==> src/rtl/udma_spim_defines.sv <==
// SPI master command opcodes, carried in bits [31:28] of every command word.
`ifndef UDMA_SPIM_DEFINES_SV
`define UDMA_SPIM_DEFINES_SV

`define SPI_CMD_CFG       4'b0000
`define SPI_CMD_SOT       4'b0001
`define SPI_CMD_SEND_CMD  4'b0010
`define SPI_CMD_SEND_ADDR 4'b0011
`define SPI_CMD_DUMMY     4'b0100
`define SPI_CMD_WAIT      4'b0101
`define SPI_CMD_TX_DATA   4'b0110
`define SPI_CMD_RX_DATA   4'b0111
`define SPI_CMD_RPT       4'b1000
`define SPI_CMD_EOT       4'b1001
`define SPI_CMD_RPT_END   4'b1010
`define SPI_CMD_RX_CHECK  4'b1011
`define SPI_CMD_FULL_DUPL 4'b1100
`define SPI_CMD_SETUP_UCA 4'b1101
`define SPI_CMD_SETUP_UCS 4'b1110

`endif

==> src/rtl/udma_spim_pkg.sv <==
// Shared types and helpers for the SPI master command arbiter.
`include "udma_spim_defines.sv"

package udma_spim_pkg;

    localparam int CMD_W = 32;

    typedef enum logic {
        S_ARB_IDLE,
        S_ARB_LOCKED
    } arb_state_e;

    // Only the opcode field is inspected; the payload passes through untouched.
    function automatic logic isEot(input logic [CMD_W-1:0] cmd);
        return cmd[31:28] == `SPI_CMD_EOT;
    endfunction

endpackage

==> src/rtl/udma_spim_cmd_arb_if.sv <==
// Command-stream bundle: N_SRC requesting streams in, one SPI command stream out.
interface udma_spim_cmd_arb_if
    import udma_spim_pkg::*;
#(
    parameter int N_SRC = 2
);

    logic [N_SRC-1:0][CMD_W-1:0] srcCmd;
    logic [N_SRC-1:0]            srcValid;
    logic [N_SRC-1:0]            srcReady;
    logic [CMD_W-1:0]            cmd;
    logic                        cmdValid;
    logic                        cmdReady;

    modport master (
        output srcCmd, srcValid,
        input  srcReady,
        input  cmd, cmdValid,
        output cmdReady
    );

    modport slave (
        input  srcCmd, srcValid,
        output srcReady,
        output cmd, cmdValid,
        input  cmdReady
    );

endinterface

==> src/rtl/udma_spim_cmd_arb_rr_pick.sv <==
// Combinational round-robin picker: first requester at or after ptr_i, wrapping.
module udma_spim_rr_pick
    import udma_spim_pkg::*;
#(
    parameter int N_SRC = 2,
    parameter int PTR_W = 1
) (
    input  logic [N_SRC-1:0] req_i,
    input  logic [PTR_W-1:0] ptr_i,
    output logic [N_SRC-1:0] gnt_o,
    output logic             valid_o
);

    localparam logic [PTR_W:0] NSRC_V = (PTR_W+1)'(N_SRC);

    logic [PTR_W:0]   sum;
    logic [PTR_W-1:0] idx;

    always_comb begin
        gnt_o   = '0;
        valid_o = 1'b0;
        sum     = '0;
        idx     = '0;
        for (int i = 0; i < N_SRC; i++) begin
            sum = {1'b0, ptr_i} + (PTR_W+1)'(i);
            if (sum >= NSRC_V) begin
                sum = sum - NSRC_V;
            end
            idx = sum[PTR_W-1:0];
            if (!valid_o && req_i[idx]) begin
                gnt_o[idx] = 1'b1;
                valid_o    = 1'b1;
            end
        end
    end

endmodule

==> src/rtl/udma_spim_cmd_arb.sv <==
// Shares the SPI master command channel between N_SRC streams with atomic,
// round-robin transactions terminated by an EOT word or an idle timeout.
module udma_spim_cmd_arb
    import udma_spim_pkg::*;
#(
    parameter int N_SRC     = 2,
    parameter int TIMEOUT_W = 16
) (
    input  logic                 clk_i,
    input  logic                 rstn_i,
    udma_spim_cmd_arb_if.slave   arb_if,
    input  logic                 cfg_en_i,
    input  logic [TIMEOUT_W-1:0] cfg_timeout_i,
    output logic [N_SRC-1:0]     grant_o,
    output logic                 busy_o,
    output logic                 timeout_evt_o
);

    localparam int PTR_W = (N_SRC > 1) ? $clog2(N_SRC) : 1;

    arb_state_e           state_q;
    logic [N_SRC-1:0]     grant_q;
    logic [PTR_W-1:0]     gidx_q;
    logic [PTR_W-1:0]     ptr_q;
    logic [CMD_W-1:0]     cmd_q;
    logic                 cmdValid_q;
    logic [TIMEOUT_W-1:0] tmoCnt_q;
    logic                 tmoEvt_q;

    logic [N_SRC-1:0] pickGnt;
    logic             pickValid;
    logic [PTR_W-1:0] pickIdx;
    logic [PTR_W-1:0] nextPtr_d;
    logic [CMD_W-1:0] srcWord;
    logic             srcValidG;
    logic             locked;
    logic             outFree;
    logic             accept;
    logic             eotAccept;
    logic             tmoHit;

    udma_spim_rr_pick #(
        .N_SRC (N_SRC),
        .PTR_W (PTR_W)
    ) u_pick (
        .req_i   (arb_if.srcValid),
        .ptr_i   (ptr_q),
        .gnt_o   (pickGnt),
        .valid_o (pickValid)
    );

    always_comb begin
        pickIdx = '0;
        for (int i = 0; i < N_SRC; i++) begin
            if (pickGnt[i]) begin
                pickIdx = PTR_W'(i);
            end
        end
    end

    assign locked    = (state_q == S_ARB_LOCKED);
    assign srcWord   = arb_if.srcCmd[gidx_q];
    assign srcValidG = arb_if.srcValid[gidx_q];
    // The output register can take a new word whenever it is empty or draining this cycle.
    assign outFree   = ~cmdValid_q | arb_if.cmdReady;
    assign accept    = locked & srcValidG & outFree;
    assign eotAccept = accept & isEot(srcWord);
    assign tmoHit    = locked & (cfg_timeout_i != '0) & (tmoCnt_q >= cfg_timeout_i);
    assign nextPtr_d = (gidx_q == PTR_W'(N_SRC - 1)) ? '0 : gidx_q + 1'b1;

    assign arb_if.srcReady = (locked & outFree) ? grant_q : '0;
    assign arb_if.cmd      = cmd_q;
    assign arb_if.cmdValid = cmdValid_q;
    assign grant_o         = grant_q;
    assign busy_o          = locked | cmdValid_q;
    assign timeout_evt_o   = tmoEvt_q;

    always_ff @(posedge clk_i) begin
        if (!rstn_i) begin
            state_q    <= S_ARB_IDLE;
            grant_q    <= '0;
            gidx_q     <= '0;
            ptr_q      <= '0;
            cmd_q      <= '0;
            cmdValid_q <= 1'b0;
            tmoCnt_q   <= '0;
            tmoEvt_q   <= 1'b0;
        end else begin
            tmoEvt_q <= 1'b0;

            if (accept) begin
                cmd_q      <= srcWord;
                cmdValid_q <= 1'b1;
            end else if (arb_if.cmdReady) begin
                cmdValid_q <= 1'b0;
            end

            case (state_q)
                S_ARB_IDLE: begin
                    if (cfg_en_i && pickValid) begin
                        state_q  <= S_ARB_LOCKED;
                        grant_q  <= pickGnt;
                        gidx_q   <= pickIdx;
                        tmoCnt_q <= '0;
                    end
                end
                S_ARB_LOCKED: begin
                    // An EOT accepted on the timeout cycle ends the transaction cleanly.
                    if (eotAccept) begin
                        state_q  <= S_ARB_IDLE;
                        grant_q  <= '0;
                        ptr_q    <= nextPtr_d;
                        tmoCnt_q <= '0;
                    end else if (tmoHit) begin
                        state_q  <= S_ARB_IDLE;
                        grant_q  <= '0;
                        ptr_q    <= nextPtr_d;
                        tmoCnt_q <= '0;
                        tmoEvt_q <= 1'b1;
                    end else if (accept) begin
                        tmoCnt_q <= '0;
                    end else if (!srcValidG && (tmoCnt_q != '1)) begin
                        tmoCnt_q <= tmoCnt_q + 1'b1;
                    end
                end
                default: begin
                    state_q <= S_ARB_IDLE;
                    grant_q <= '0;
                end
            endcase
        end
    end

    grantOneHot: assert property (@(posedge clk_i) disable iff (!rstn_i) $onehot0(grant_q));

endmodule
==> src/flat_wrapper.sv <==
// flat-port wrapper written by rule: the top's interface ports become plain ports
module udma_spim_cmd_arb_flat import udma_spim_pkg::*;
#(
    parameter int N_SRC     = 2,
    parameter int TIMEOUT_W = 16
)
  (clk_i, rstn_i, cfg_en_i, cfg_timeout_i, grant_o, busy_o, timeout_evt_o, arb_if_srcCmd, arb_if_srcValid, arb_if_srcReady, arb_if_cmd, arb_if_cmdValid, arb_if_cmdReady);
  udma_spim_cmd_arb_if #(.N_SRC(N_SRC)) arb_if_i ();
  input  logic clk_i;
  input  logic rstn_i;
  input  logic cfg_en_i;
  input  logic [TIMEOUT_W-1:0] cfg_timeout_i;
  output logic [N_SRC-1:0] grant_o;
  output logic busy_o;
  output logic timeout_evt_o;
  input wire logic [$bits(arb_if_i.srcCmd)-1:0] arb_if_srcCmd;
  input wire logic [$bits(arb_if_i.srcValid)-1:0] arb_if_srcValid;
  output wire logic [$bits(arb_if_i.srcReady)-1:0] arb_if_srcReady;
  output wire logic [$bits(arb_if_i.cmd)-1:0] arb_if_cmd;
  output wire logic [$bits(arb_if_i.cmdValid)-1:0] arb_if_cmdValid;
  input wire logic [$bits(arb_if_i.cmdReady)-1:0] arb_if_cmdReady;
  assign arb_if_i.srcCmd = arb_if_srcCmd;
  assign arb_if_i.srcValid = arb_if_srcValid;
  assign arb_if_srcReady = arb_if_i.srcReady;
  assign arb_if_cmd = arb_if_i.cmd;
  assign arb_if_cmdValid = arb_if_i.cmdValid;
  assign arb_if_i.cmdReady = arb_if_cmdReady;
  udma_spim_cmd_arb #(.N_SRC(N_SRC), .TIMEOUT_W(TIMEOUT_W)) u_core (.clk_i(clk_i), .rstn_i(rstn_i), .arb_if(arb_if_i), .cfg_en_i(cfg_en_i), .cfg_timeout_i(cfg_timeout_i), .grant_o(grant_o), .busy_o(busy_o), .timeout_evt_o(timeout_evt_o));
endmodule
==> config.mk <==
export PLATFORM = asap7
export DESIGN_NAME = udma_spim_cmd_arb_flat
export DESIGN_NICKNAME = d
export VERILOG_FILES = /design/src/rtl/udma_spim_pkg.sv /design/src/rtl/udma_spim_cmd_arb_if.sv /design/src/rtl/udma_spim_cmd_arb_rr_pick.sv /design/src/rtl/udma_spim_cmd_arb.sv /design/src/flat_wrapper.sv
export VERILOG_INCLUDE_DIRS = /design/src /design/src/rtl
export SDC_FILE = /design/constraint.sdc
export NUM_CORES = 1
export LEC_CHECK = 0
export CAP_MARGIN = 0
export CELL_PAD_IN_SITES_DETAIL_PLACEMENT = 0
export CELL_PAD_IN_SITES_GLOBAL_PLACEMENT = 1
export CORE_ASPECT_RATIO = 0.7
export CORE_MARGIN = 1.5
export CORE_UTILIZATION = 43
export CORNER = TC
export DETAILED_ROUTE_END_ITERATION = 16
export DONT_BUFFER_PORTS = 1
export PLACE_DENSITY = 0.87
export SLEW_MARGIN = 15
export SYNTH_ARGS = -nofsm -noshare
export SYNTH_HDL_FRONTEND = slang
export SYNTH_SLANG_ARGS = --single-unit
==> constraint.sdc <==
# times in ps, capacitances in fF
create_clock -name clk_i -period 290 [get_ports clk_i]
set_input_delay 58 -clock clk_i [delete_from_list [all_inputs] [get_ports clk_i]]
set_output_delay 58 -clock clk_i [all_outputs]
set_load 3 [all_outputs]
# ---- Yosys cells after proc, flatten, opt, wreduce, memory -nomap -nowiden
# Index checks and enable logic that the tools add are counted.
# W data, S select, Z words.
dict set report totals {
  register_bits 55
  latch_bits 0
  ramBits 0
  rom_bits 0
  input_bits 86
  out_inout_bits 39
  n_memories 0
}
dict set report op_classes {
  addsub 5
  n_mul 0
  div_mod_pow 0
  n_lt_le_gt_ge 8
  eq_ne 5
  shifts 0
  muxes 40
  n_bitwise 12
  reduce_logical 15
}
# operator n
set op_table {}
lappend op_table {{$mux W16} 5}
lappend op_table {{$mux W32} 2}
lappend op_table {{$pmux W16 S2} 1}
lappend op_table {{$mux W1} 22}
lappend op_table {{$add A16 B1 Y16 const B} 1}
lappend op_table {{$ge A16 B16 Y1} 1}
lappend op_table {{$ne A16 B16 Y1 const B} 1}
lappend op_table {{$reduce_bool A16 Y1} 1}
lappend op_table {{$mux W2} 6}
lappend op_table {{$reduce_and A2 Y1} 4}
lappend op_table {{$and A1 B1 Y1} 6}
lappend op_table {{$lt A1 B2 Y1 const B} 3}
lappend op_table {{$logic_and A1 B1 Y1} 5}
lappend op_table {{$ne A5 B5 Y1 const B} 1}
lappend op_table {{$eq A4 B4 Y1 const B} 1}
lappend op_table {{$pmux W2 S2} 1}
lappend op_table {{$reduce_bool A2 Y1} 2}
lappend op_table {{$ne A3 B3 Y1 const B} 1}
lappend op_table {{$not A1 Y1} 3}
lappend op_table {{$reduce_or A3 Y1} 1}
lappend op_table {{$add A1 B1 Y2 const B} 1}
lappend op_table {{$demux W1 S1} 2}
lappend op_table {{$ge A1 B1 Y1 const B} 2}
lappend op_table {{$ge A1 B2 Y1 const B} 1}
lappend op_table {{other kinds (8)} 11}

# ---- Logic depth before layout (Yosys ltp)
# Gate-level depths: netlist of run 1.
dict set report logic_depth {
  word_depth 11
  mapped_depth 9
  mapped_depth_nobuf 7
}

# ---- Hierarchy
# From an unflattened synthesis of run 1, not the netlist that was laid out.
dict set report unflattened {
  cells_unflattened 432
  hier_area_um2 50.111
}
# module instances cells_per_inst area_per_inst_um2 seq_area_each_um2
set by_module_without_submodules {}
lappend by_module_without_submodules {udma_spim_cmd_arb 1 428 49.718 16.038}
lappend by_module_without_submodules {udma_spim_rr_pick 1 4 0.394 0.000}

# ---- Least setup slack after synthesis of run 1
# OpenSTA, ideal clock, no wires.
dict set report synth_timing {
  kind {reg2reg}
  start {register u_core.tmoCnt_q[3]}
  end {register u_core.tmoCnt_q[10]}
  arrival_time_ps 306.6
  setup_slack_ps -34.5
  path_stages_with_launch 9
  path_buffers 2
  period_less_slack_ps 324.5
  cell_sequence {DFFHQNx1 > OR5x1 > OR4x1 > OA31x2 > BUFx6f > BUFx4f > AOI21x1 > OA21x2 > OA21x2}
}
dict set report synth_between {
  elab_chain_cells 6
}
# element line_no
set synth_rtl {}
lappend synth_rtl {{start, declared} udma_spim_cmd_arb.sv:27} ;# logic [TIMEOUT_W-1:0] tmoCnt_q;
lappend synth_rtl {{start signal, assigned} udma_spim_cmd_arb.sv:123} ;# tmoCnt_q <= tmoCnt_q + 1'b1;
lappend synth_rtl {{$add A16 B1 Y16} udma_spim_cmd_arb.sv:123}
lappend synth_rtl {{$mux W16} udma_spim_cmd_arb.sv:122} ;# end else if (!srcValidG && (tmoCnt_q != '1)) begin
lappend synth_rtl {{$mux W16} udma_spim_cmd_arb.sv:120} ;# end else if (accept) begin
lappend synth_rtl {{$mux W16} udma_spim_cmd_arb.sv:114} ;# end else if (tmoHit) begin
lappend synth_rtl {{$mux W16} udma_spim_cmd_arb.sv:109} ;# if (eotAccept) begin
lappend synth_rtl {{$pmux W16 S2} udma_spim_cmd_arb.sv:98} ;# case (state_q)
# Parallel ways exist; a longest one is shown, timed or not. The select of a mux whose other input is x is not followed.
# A chain may end at the register's enable or synchronous reset.

# ---- Worst setup path in the final report of run 1
dict set report layout_timing {
  start {register u_core.tmoCnt_q[14]}
  end {register u_core.tmoCnt_q[13]}
}
dict set report layout_between {
  elab_chain_cells 5
}
# element line_no
set layout_rtl {}
lappend layout_rtl {{$ge A16 B16 Y1} udma_spim_cmd_arb.sv:68} ;# assign tmoHit = locked & (cfg_timeout_i != '0) & (tmoCnt_q >= cfg_timeout_i);
lappend layout_rtl {{$and A1 B1 Y1} udma_spim_cmd_arb.sv:68}
lappend layout_rtl {{$mux W16} udma_spim_cmd_arb.sv:114}
lappend layout_rtl {{$mux W16} udma_spim_cmd_arb.sv:109}
lappend layout_rtl {{$pmux W16 S2} udma_spim_cmd_arb.sv:98}
# Parallel ways exist; a longest one is shown, timed or not.

==> results by group, run 1 <==
Status
  • Status: finished with violations
  • Failing checks: setup timing

Drt
  • Via-to-Cell Ratio: 7.342
  • Final wirelength: 1199 um
  • Residual DRC: 0
  • Routed vias: 3906
  • WL per Instance: 2.254 um
  • Pre-antenna DRT Iters: 4
  • Drt initial violations: 46
  • Routed Antenna Nets: 0

Placement
  • Gp weighted congestion: 0.5342
  • Placed Area: 53.84 um2
  • Port bufs: 0
  • DP Cell Count: 511
  • Dpl hpwl: 928 um

Timing
  • Final setup vio count: 17
  • Setup TNS: -328.7 ps
  • Final Hold Vio Count: 0
  • RSZ-0062 raised after global routing: true
  • Slew @ Worst Pin: 83.65 ps
  • Worst slew margin: 0.7386
  • Max Transition Viols Final: 0
  • Final period utilization: 1.097
  • Tmin final: 318.0 ps
  • Final worst slack: -28.03 ps
  • Clock Skew: 5.103 ps
  • Max Clk Rate: 3.144 GHz

Pwr
  • Leakage: 54.17 nW
  • PwrDens: 9104 nW/um2
  • Internal power: 0.3703 mW
  • Clock group share of total power: 0.291
  • Switching Power: 0.1412 mW
  • Flop pwr share: 0.485
  • Switching part of the total: 0.2761
  • Comb power frac: 0.224
  • VDD IR max: 0.003111 V

Flow run
  • Max-capacitance violation count: 0

Logic synthesis
  • Register area share after synthesis: 0.3159
  • Syn Std Cell Area: 50.77 um2
  • Synth area leaders: DFFHQNx1 32%, OA211x2 8.5%, AND2x2 8.1%
  • Synthesized flop and latch total: 55
  • Yosys top cell area share: 0.3159
  • Synth unique cells: 27
  • Syn_nets: 524
  • Mapped Avg Cell Area: 0.1159 um2
  • Post-synth top area cell: DFFHQNx1
  • Yosys warns: 1
  • Post-synthesis cell count: 438

Setup path
  • R2R Path Start: u_core.tmoCnt_q[14]$_SDFFE_PN0P_
  • CP max-delay cell: DFFHQNx1
  • Largest delay share family, worst path: compound AO/OA/AOI/OAI gates
  • CP arrival: 378 ps
  • Max FO, Critical Path: 4
  • Worst reg2reg path endpoint: u_core.tmoCnt_q[13]$_SDFFE_PN0P_
  • Flop-to-flop setup slack: -28 ps
  • Crit path kind: flip-flop to flip-flop
  • CP endpoint kind: flip-flop
  • Req. time, crit path: 350 ps
  • Critical path buffer and inverter count: 0
  • Worst Setup Start Kind: flip-flop
  • CP max stage delay: 62 ps
  • Worst-path cell chain: XNOR2x2, OR5x1, AO21x1, AO21x1, OA211x2, OA21x2, OA211x2
  • Reg2Reg Depth: 7

Hold path
  • Min-Delay Endpoint: u_core.arb_if.cmdValid$_SDFFE_PN0P_
  • Hold Crit Depth: 2
  • Worst Hold Class: input port to flip-flop
  • Hold path start: arb_if_cmdReady

Clock tree
  • Root Buffer: BUFx4
  • Count of clock tree sinks: 55
  • Clk buf depth: 2
  • Clock Latency Late Sink: 61 ps
  • CTS tree: done
  • Worst-path clk slew: 32 ps
  • CTS buffer count: 5
  • Number of H-tree levels: 2

Floorplanning
  • Die area: 193.3 um2
  • Starting Density: 0.4396
  • Die Y: 12.09 um
  • # IOs: 125
  • CORE AREA: 115.5 um2
  • # rows: 33
  • Die Width: 15.99 um

Global route
  • GR Overflow Total: 0
  • Global-route usage over all layers: 0.07209
  • Number of global-route vias before repair: 3631
  • First-pass GRT wire length: 1834 um
  • Largest net degree at the start of global routing: 45

Final layout
  • Area growth from synthesis to layout: 10.68%
  • Commonest cells after routing, fill and taps aside: 55 x INVx1, 55 x DFFHQNx1, 47 x AND2x2
  • Final Non-Filler Cells: 532
  • Final layout net count: 551
  • Ant. Diodes: 0
  • Fin area: 56.19 um2
  • Share of layout cells above drive strength 1: 0.4227
  • Fillers: 610
[synth_stat cells, drive strengths merged]
cell,number
AND2,47
AND3,22
AND4,3
AO21,37
AOI21,11
AOI221,1
BUF,28
DFFHQN,55
INV,55
MAJ,3
NAND2,40
NAND3,1
NOR2,19
OA21,32
OA211,37
OA22,4
OA31,2
OAI21,5
OR2,5
OR3,7
OR4,11
OR5,4
XNOR2,9
[layer usage]
layer / up-vias / global-route usage / wire (um)
M6: 0 / 0 / 0
M5: 0 / 0.03147 / 80
M3: 238 / 0.1255 / 503
M7: - / 0 / 0
M2: 2058 / 0.1674 / 483
M1: 1531 / - / -
M4: 79 / 0.03050 / 131
[power by group through the flow]
| stage | Sequential, mW | Combinational (mW) | Clock (mW) |
|---|---|---|---|
| finish | 0.248 | 0.114 | 0.149 |
| global route | 0.249 | 0.120 | 0.158 |
| CTS | 0.248 | 0.113 | 0.152 |
| detailed placement | 0.258 | 0.111 | 0 |
| global placement | 0.258 | 0.110 | 0 |
| floorplan | 0.258 | 0.104 | 0 |
[area by class of cell]
cell class,instances,area [um2],area share
Clock buffer,7,1.064,0.01894
Clock inverter,1,0.1021,0.001816
Inverter,55,2.406,0.04281
Multi-Input combinational cell,300,30.08,0.5353
Sequential cell,55,16.04,0.2854
Tap cell,66,1.925,0.03425
Timing Repair Buffer,48,4.578,0.08147
[what timing repair did]
action                                  4_1_cts  5_1_grt
pin swaps                                    14       12
endpoints found under the setup margin       18       20
hold buffers                                  1        1
resized for setup                             1        1
hold endpoints to repair                      9        1
cloned                                        0        0
setup buffers                                 6        5
[kinds of logic (layout without fill, tap and decap cells)]
| group | count (synthesis) | after routing | share of synthesized area |
|---|---|---|---|
| buffers and inverters | 83 | 111 | 0.09190 |
| XOR/XNOR | 9 | 9 | 0.02843 |
| flip-flops | 55 | 55 | 0.3159 |
| adder cells (fa/ha/maj) | 3 | 3 | 0.007754 |
| AND/OR/NAND/NOR | 159 | 159 | 0.2820 |
| AO/OA/AOI/OAI | 129 | 129 | 0.2740 |
[worst reg2reg max path, delay by kind of cell, from the launching register on]
kind,cells,stage delay (ps)
AOI/OAI and AO/OA,5,168
DFF,1,62
and+or+nand+nor,1,49
xor gates and xnor gates,1,40
[worst max-delay path by stage]
| stage | start | to | slack [ps] | cells past startpoint |
|---|---|---|---|---|
| global route | u_core.tmoCnt_q[14]$_SDFFE_PN0P_ | u_core.tmoCnt_q[13]$_SDFFE_PN0P_ | -33 | 7 |
| finish | u_core.tmoCnt_q[14]$_SDFFE_PN0P_ | u_core.tmoCnt_q[13]$_SDFFE_PN0P_ | -28 | 7 |
| floorplan | u_core.tmoCnt_q[1]$_SDFFE_PN0P_ | u_core.tmoCnt_q[2]$_SDFFE_PN0P_ | -33 | 9 |
| global placement | u_core.tmoCnt_q[15]$_SDFFE_PN0P_ | u_core.tmoCnt_q[13]$_SDFFE_PN0P_ | -28 | 7 |
| detailed placement | u_core.tmoCnt_q[15]$_SDFFE_PN0P_ | u_core.tmoCnt_q[13]$_SDFFE_PN0P_ | -32 | 7 |
| CTS | u_core.tmoCnt_q[15]$_SDFFE_PN0P_ | u_core.tmoCnt_q[13]$_SDFFE_PN0P_ | -25 | 7 |
[registers in the layout, indices dropped and copies added (netlist names)]
signal and flops:
u_core.gidx_q 1, u_core.arb_if.cmd 32, u_core.locked 1, u_core.ptr_q 1
u_core.tmoCnt_q 16, u_core.grant_o 2, u_core.arb_if.cmdValid 1, u_core.timeout_evt_o 1
[through the flow]
stage / setup slack, ps / hold slack, ps / total power [mW] / utilization
final: -28.03 / 5.432 / 0.5116 / 0.4866
after global routing: -32.59 / 0.8863 / 0.5265 / 0.4866
after CTS: -24.57 / 0.1898 / 0.5137 / 0.4817
after detailed placement: -31.70 / 68.35 / 0.3692 / 0.4663
after global placement: -28.08 / 66.81 / 0.3684 / 0.4663
after floorplan: -32.81 / 71.92 / 0.3612 / -
No activity file was read; power rests on OpenSTA's default activity.
==> inputs of run 2 (changes only) <==
Settings changed: ABC_AREA set to 1.
==> results by group, run 2 <==
Timing
  • WHS: 1.325 ps (-4.107 ps)
  • RSZ-0062 raised after global routing: true
  • Final setup vio count: 17 (unchanged)
  • Final period utilization: 1.035 (-0.06118)
  • Max Clk Rate: 3.330 GHz (+5.9%)
  • Final Hold Vio Count: 0 (unchanged)
  • Clock Skew: 5.465 ps (+0.3623 ps)
  • Max Transition Viols Final: 0 (unchanged)
  • Slew @ Worst Pin: 80.62 ps (-3.031 ps)
  • Final worst slack: -10.28 ps (+17.74 ps)
  • Tmin final: 300.3 ps (-17.74 ps)
  • Worst slew margin: 0.7481 (+0.009473)

Pwr
  • Leakage: 63.73 nW (+18%)
  • PwrDens: 8257 nW/um2 (-9.3%)
  • VDD IR max: 0.002153 V (-31%)

Global route
  • Global-route usage over all layers: 0.07118 (-0.0009128)
  • First-pass GRT wire length: 2075 um (+13%)
  • Largest net degree at the start of global routing: 42 (-6.7%)
  • Number of global-route vias before repair: 4244 (+17%)
  • GR Overflow Total: 0 (unchanged)

Status
  • Status: finished with violations
  • Failing checks: setup timing

Setup path
  • CP max stage delay: 75 ps (+13 ps)
  • CP arrival: 350 ps (-27 ps)
  • Crit path kind: flip-flop to flip-flop
  • CP endpoint kind: flip-flop
  • Most used cell, CP: OAI21x1
  • Max FO, Critical Path: 4 (unchanged)
  • CP max-delay cell: DFFHQNx2
  • Reg2Reg Depth: 11 (+4)
  • Worst Setup Start Kind: flip-flop
  • Worst-path cell chain: BUFx3, XOR2x2, NAND2x1, OAI21x1, AOI21x1, OAI21x1, AOI21x1, OAI21x1, BUFx3, OAI21x1, NOR2x1
  • Req. time, crit path: 340 ps (-9 ps)

Logic synthesis
  • Synth area leaders: DFFHQNx1 27%, OA21x2 11%, NOR2x1 9.2%
  • Yosys warns: 1 (unchanged)
  • Syn Std Cell Area: 59.98 um2 (+18%)
  • Synthesized flop and latch total: 55 (unchanged)
  • Synth unique cells: 28 (+3.7%)
  • Mapped Avg Cell Area: 0.1132 um2 (-2.4%)
  • Most common cell in the netlist: INVx1
  • Ys async rst share: 0 (unchanged)
  • Post-synthesis cell count: 530 (+21%)
  • Yosys top cell area share: 0.2674 (-0.04853)
  • Most frequent cells after synthesis: 83 x INVx1, 63 x NOR2x1, 62 x OA21x2, 55 x DFFHQNx1, 45 x NAND2x1
  • Register area share after synthesis: 0.2674 (-0.04853)
  • Syn_nets: 616 (+18%)
  • Post-synth top area cell: DFFHQNx1
  • Prevailing post-synth register cell: DFFHQNx1

Placement
  • Dpl hpwl: 1052 um (+13%)
  • Dpl ws: -14.01 ps (+17.70 ps)
  • Gp weighted congestion: 0.5424 (+1.5%)
  • Port bufs: 0 (unchanged)

Drt
  • Via-to-Cell Ratio: 6.643 (-9.5%)
  • Routed Antenna Nets: 0 (unchanged)
  • Routed vias: 4338 (+11%)
  • Residual DRC: 0 (unchanged)
  • Pre-antenna DRT Iters: 3 (-1)
  • WL per Instance: 1.977 um (-12%)
  • Drt initial violations: 34 (-26%)
  • Final wirelength: 1291 um (+7.7%)

Final layout
  • Final layout net count: 666 (+21%)
  • Share of layout cells above drive strength 1: 0.3976 (-0.02516)
  • Commonest cells after routing, fill and taps aside: 83 x INVx1, 62 x NOR2x1, 62 x OA21x2
  • Largest register FFs: 32 (unchanged)
  • Area of the multi-input gates: 38.07 um2 (+27%)
  • Reg area: 16.10 um2 (+0.36%)
  • Area growth from synthesis to layout: 12.25%
  • Fillers: 710 (+16%)
  • Ant. Diodes: 0 (unchanged)
  • Commonest non-fill, non-tap cell in the layout: INVx1

Floorplanning
  • CORE AREA: 137.0 um2 (+19%)
  • # IOs: 125 (unchanged)
  • Die area: 220.5 um2 (+14%)
  • Die Y: 12.88 um (+6.5%)
  • Die Width: 17.12 um (+7.1%)
  • # rows: 36 (+9.1%)
  • Starting Density: 0.4378 (-0.001805)

Clock tree
  • Count of clock tree sinks: 55 (unchanged)
  • Clk buf depth: 2 (unchanged)
  • Worst-path clk slew: 29 ps (-3 ps)
  • CTS buffer count: 5 (unchanged)
  • Hold_buf cts: 2 (+1)
  • Root Buffer: BUFx4
  • Clock Latency Late Sink: 61 ps (about the same)
  • CTS tree: done
  • Number of H-tree levels: 2 (unchanged)

Hold path
  • Worst Hold Class: input port to flip-flop
  • Hold Crit Depth: 2 (unchanged)

Flow run
  • Max-capacitance violation count: 0 (unchanged)
## run 2: logic make-up after synthesis
group,share of synthesized area
simple gates,0.2730
compound gates,0.2752
buf+inv,0.1011
xor+xnor,0.08337
flops,0.2674
## run 2: cell type report
| class | instances | area share |
|---|---|---|
| multi-input combinational | 363 | 0.5654 |
| sequential | 55 | 0.2391 |
| timing repair buffer | 69 | 0.09701 |
| inverter | 86 | 0.05652 |
| tap | 72 | 0.03118 |
| clock buffer | 6 | 0.008662 |
| clock inverter | 2 | 0.002165 |
## run 2: what timing repair did
action,CTS,global route
setup buffers,7,2
setup endpoints to repair,18,19
pin swaps,5,3
resized for setup,5,2
cloned,1,0
endpoints found under the hold margin,8,1
## run 2: final timing paths
kind	startpoint	endpoint	slack, ps
worst max register to register	u_core.tmoCnt_q[2]$_SDFFE_PN0P_	u_core.tmoCnt_q[5]$_SDFFE_PN0P_	-10
worst min register to register	u_core.arb_if.cmd[29]$_SDFFE_PN0P_	u_core.arb_if.cmd[29]$_SDFFE_PN0P_	53
worst min-delay path	rstn_i	u_core.tmoCnt_q[2]$_SDFFE_PN0P_	1
worst max-delay path	u_core.tmoCnt_q[2]$_SDFFE_PN0P_	u_core.tmoCnt_q[5]$_SDFFE_PN0P_	-10
## run 2: stage by stage
| stage | util | cell area (um2) | std cells | total power, mW | TNS, ps |
|---|---|---|---|---|---|
| after global placement | 0.4764 | 65.26 | 633 | 0.4458 | -105.0 |
| after detailed placement | 0.4764 | 65.26 | 633 | 0.4483 | -181.8 |
| final | 0.4915 | 67.33 | 653 | 0.5560 | -145.0 |
| after floorplan | - | 60.08 | 530 | 0.4252 | -234.0 |
| after CTS | 0.4894 | 67.04 | 651 | 0.5586 | -83.01 |
| after global routing | 0.4915 | 67.33 | 653 | 0.5750 | -341.2 |
## run 2: report_power, final
part | leakage [nW] | total (mW) | switching (mW) | internal [mW]
clock | 0.819 | 0.112 | 0.0739 | 0.0379
combinational | 50.5 | 0.190 | 0.0985 | 0.0910
sequential | 12.5 | 0.255 | 0.00881 | 0.246
total | 63.7 | 0.556 | 0.181 | 0.375
## run 2: critical path, delay by kind of cell (launching register included)
| family | cells | cell delay (ps) |
|---|---|---|
| flip-flops | 1 | 75 |
| XOR/XNOR | 1 | 32 |
| AO/OA/AOI/OAI | 6 | 104 |
| buffers and inverters | 2 | 58 |
| AND/OR/NAND/NOR | 2 | 21 |
## run 2: layer usage
metal / track usage / part of all wire / routed length (um) / up-vias
M7: 0 / 0 / 0 / -
M6: 0 / 0 / 0 / 0
M5: 0.02604 / 0.060 / 77 / 0
M4: 0.03244 / 0.11 / 148 / 78
M3: 0.1323 / 0.43 / 558 / 244
M2: 0.1576 / 0.39 / 507 / 2261
M1: - / - / - / 1755
==> inputs of run 3 (changes only) <==
Settings changed: ABC_AREA 1 to not set, TNS_END_PERCENT set to 1.
==> results by group, run 3 (synthesis results as in run 1) <==
Floorplanning
  • Die Width: 15.99 um (-6.6%)
  • CORE AREA: 115.5 um2 (-16%)
  • Die Y: 12.09 um (-6.1%)
  • # rows: 33 (-8.3%)
  • Die area: 193.3 um2 (-12%)
  • # IOs: 125 (unchanged)
  • Starting Density: 0.4396 (+0.001805)

Drt
  • Final wirelength: 1189 um (-7.9%)
  • WL per Instance: 2.278 um (+15%)
  • Routed Antenna Nets: 0 (unchanged)
  • Pre-antenna DRT Iters: 4 (+1)
  • Routed vias: 3870 (-11%)
  • Residual DRC: 0 (unchanged)
  • Via-to-Cell Ratio: 7.414 (+12%)
  • Drt initial violations: 87 (+160%)

Pwr
  • PwrDens: 8783 nW/um2 (+6.4%)
  • VDD IR max: 0.002741 V (+27%)
  • Overall Power: 0.4825 mW (-13%)
  • Leakage: 51.60 nW (-19%)

Setup path
  • Worst Setup Start Kind: flip-flop
  • CP max-delay cell: DFFHQNx1
  • Reg2Reg Depth: 8 (-3)
  • CP endpoint kind: flip-flop
  • CP arrival: 374 ps (+24 ps)
  • Req. time, crit path: 347 ps (+7 ps)
  • Critical Path Source: u_core.tmoCnt_q[14]$_SDFFE_PN0P_
  • CP max stage delay: 64 ps (-11 ps)
  • R2R Path Start: u_core.tmoCnt_q[14]$_SDFFE_PN0P_
  • Worst reg2reg path endpoint: u_core.tmoCnt_q[4]$_SDFFE_PN0P_
  • Flop-to-flop setup slack: -27 ps (-16 ps)
  • Worst-path cell chain: XNOR2x2, OR5x1, AO21x1, AO21x1, OA211x2, BUFx6f, OA21x2, OA21x2
  • Crit path kind: flip-flop to flip-flop
  • Max FO, Critical Path: 6 (+2)
  • End point of the critical path: u_core.tmoCnt_q[4]$_SDFFE_PN0P_

Final layout
  • Ant. Diodes: 0 (unchanged)
  • Reg area: 16.04 um2 (-0.36%)
  • Fin area: 54.94 um2 (-18%)
  • Fillers: 591 (-17%)
  • Final layout net count: 542 (-19%)
  • Largest register FFs: 32 (unchanged)
  • Commonest cells after routing, fill and taps aside: 55 x INVx1, 55 x DFFHQNx1, 47 x AND2x2
  • Share of layout cells above drive strength 1: 0.4079 (+0.01030)
  • Area of the multi-input gates: 30.06 um2 (-21%)
  • Post-layout util: 0.4758 (-0.01573)
  • Area growth from synthesis to layout: 8.213%

Clock tree
  • CTS buffer count: 5 (unchanged)
  • Number of H-tree levels: 2 (unchanged)
  • Clk buf depth: 2 (unchanged)
  • CTS tree: done
  • Root Buffer: BUFx4
  • Worst-path clk slew: 32 ps (+2 ps)
  • Clock Latency Late Sink: 61 ps (about the same)
  • Hold_buf cts: 0 (-2)
  • Count of clock tree sinks: 55 (unchanged)

Timing
  • Final worst slack: -26.72 ps (-16.44 ps)
  • Worst slew margin: 0.7188 (-0.02922)
  • Tmin final: 316.7 ps (+16.44 ps)
  • Final Hold Vio Count: 0 (unchanged)
  • Max Transition Viols Final: 0 (unchanged)
  • Slew @ Worst Pin: 89.97 ps (+9.349 ps)
  • Clock Skew: 5.348 ps (-0.1168 ps)
  • Final setup vio count: 17 (unchanged)
  • RSZ-0062 raised after global routing: true
  • Max Clk Rate: 3.157 GHz (-5.2%)
  • Final period utilization: 1.092 (+0.05669)

Global route
  • Global-route usage over all layers: 0.07308 (+0.001901)
  • Largest net degree at the start of global routing: 53 (+26%)
  • First-pass GRT wire length: 1850 um (-11%)
  • GR Overflow Total: 0 (unchanged)
  • Number of global-route vias before repair: 3546 (-16%)

Placement
  • Dpl ws: -30.19 ps (-16.18 ps)
  • Dpl hpwl: 950.8 um (-9.7%)
  • Placed Area: 53.67 um2 (-18%)
  • Port bufs: 0 (unchanged)
  • Gp weighted congestion: 0.5725 (+5.5%)

Flow run
  • Max-capacitance violation count: 0 (unchanged)

Hold path
  • Worst Hold Class: input port to flip-flop

Status
  • Status: finished with violations
  • Failing checks: setup timing
## run 3: cell count changes in the layout (fill, tap and decap cells not counted), moves of 7 or more
cell     before  now
AOI21x1      33   11
BUFx3        58   34
XOR2x2       18    0
OAI21x1      27    5
INVx1        83   55
OA211x2       1   37
AND3x1        1   21
NOR2x1       62   19
OA21x2       62   32
OR4x1         4   11
## run 3: layer usage
metal / GRT usage / vias up / routed length [um]
M6: 0 / 0 / 0
M7: 0 / - / 0
M1: - / 1512 / -
M2: 0.1686 / 1985 / 465
M3: 0.1262 / 282 / 504
M4: 0.02931 / 91 / 129
M5: 0.03609 / 0 / 90
## run 3: repair_timing
| action | 4_1_cts | 5_1_grt |
|---|---|---|
| gates resized for setup | 2 | 1 |
| setup buffers | 3 | 0 |
| cloned | 1 | 0 |
| setup endpoints to repair | 19 | 21 |
| pin swaps | 14 | 4 |
## run 3: power breakdown
part / switching [mW] / internal, mW / total [mW]
logic: 0.0575 / 0.0550 / 0.113
clock network: 0.0688 / 0.0523 / 0.121
registers: 0.00874 / 0.240 / 0.249
## run 3: area by class of cell
class	instances	share of cell area
multi-input combinational	300	0.5472
sequential	55	0.2919
timing repair buffer	39	0.06688
inverter	55	0.04379
tap	66	0.03503
clock buffer	7	0.01513
## run 3: worst max-delay path: cells and delay by family (launching register included)
family	cells	cell delay [ps]
XOR/XNOR	1	40
AND/OR/NAND/NOR	1	51
buffers and inverters	1	24
AO/OA/AOI/OAI	5	133
flip-flops	1	64
## run 3: worst min-delay path by stage
stage | from | end | slack, ps | depth (start not counted)
after floorplan | arb_if_cmdReady | u_core.arb_if.cmdValid$_SDFFE_PN0P_ | 72 | 2
after global placement | rstn_i | u_core.locked$_SDFF_PN0_ | 69 | 1
after detailed placement | rstn_i | u_core.tmoCnt_q[3]$_SDFFE_PN0P_ | 70 | 1
after CTS | rstn_i | u_core.tmoCnt_q[7]$_SDFFE_PN0P_ | 0.8 | 1
after global routing | arb_if_cmdReady | u_core.arb_if.cmdValid$_SDFFE_PN0P_ | 3 | 2
final | arb_if_cmdReady | u_core.arb_if.cmdValid$_SDFFE_PN0P_ | 6 | 2
## run 3: through the flow
stage,std cells,hold WS [ps],setup TNS [ps]
after floorplan,438,71.92,-473.4
after global placement,511,69.03,-303.6
after detailed placement,511,69.82,-385.5
after CTS,522,0.8339,-321.9
after global routing,522,3.270,-474.0
final,522,6.447,-353.4
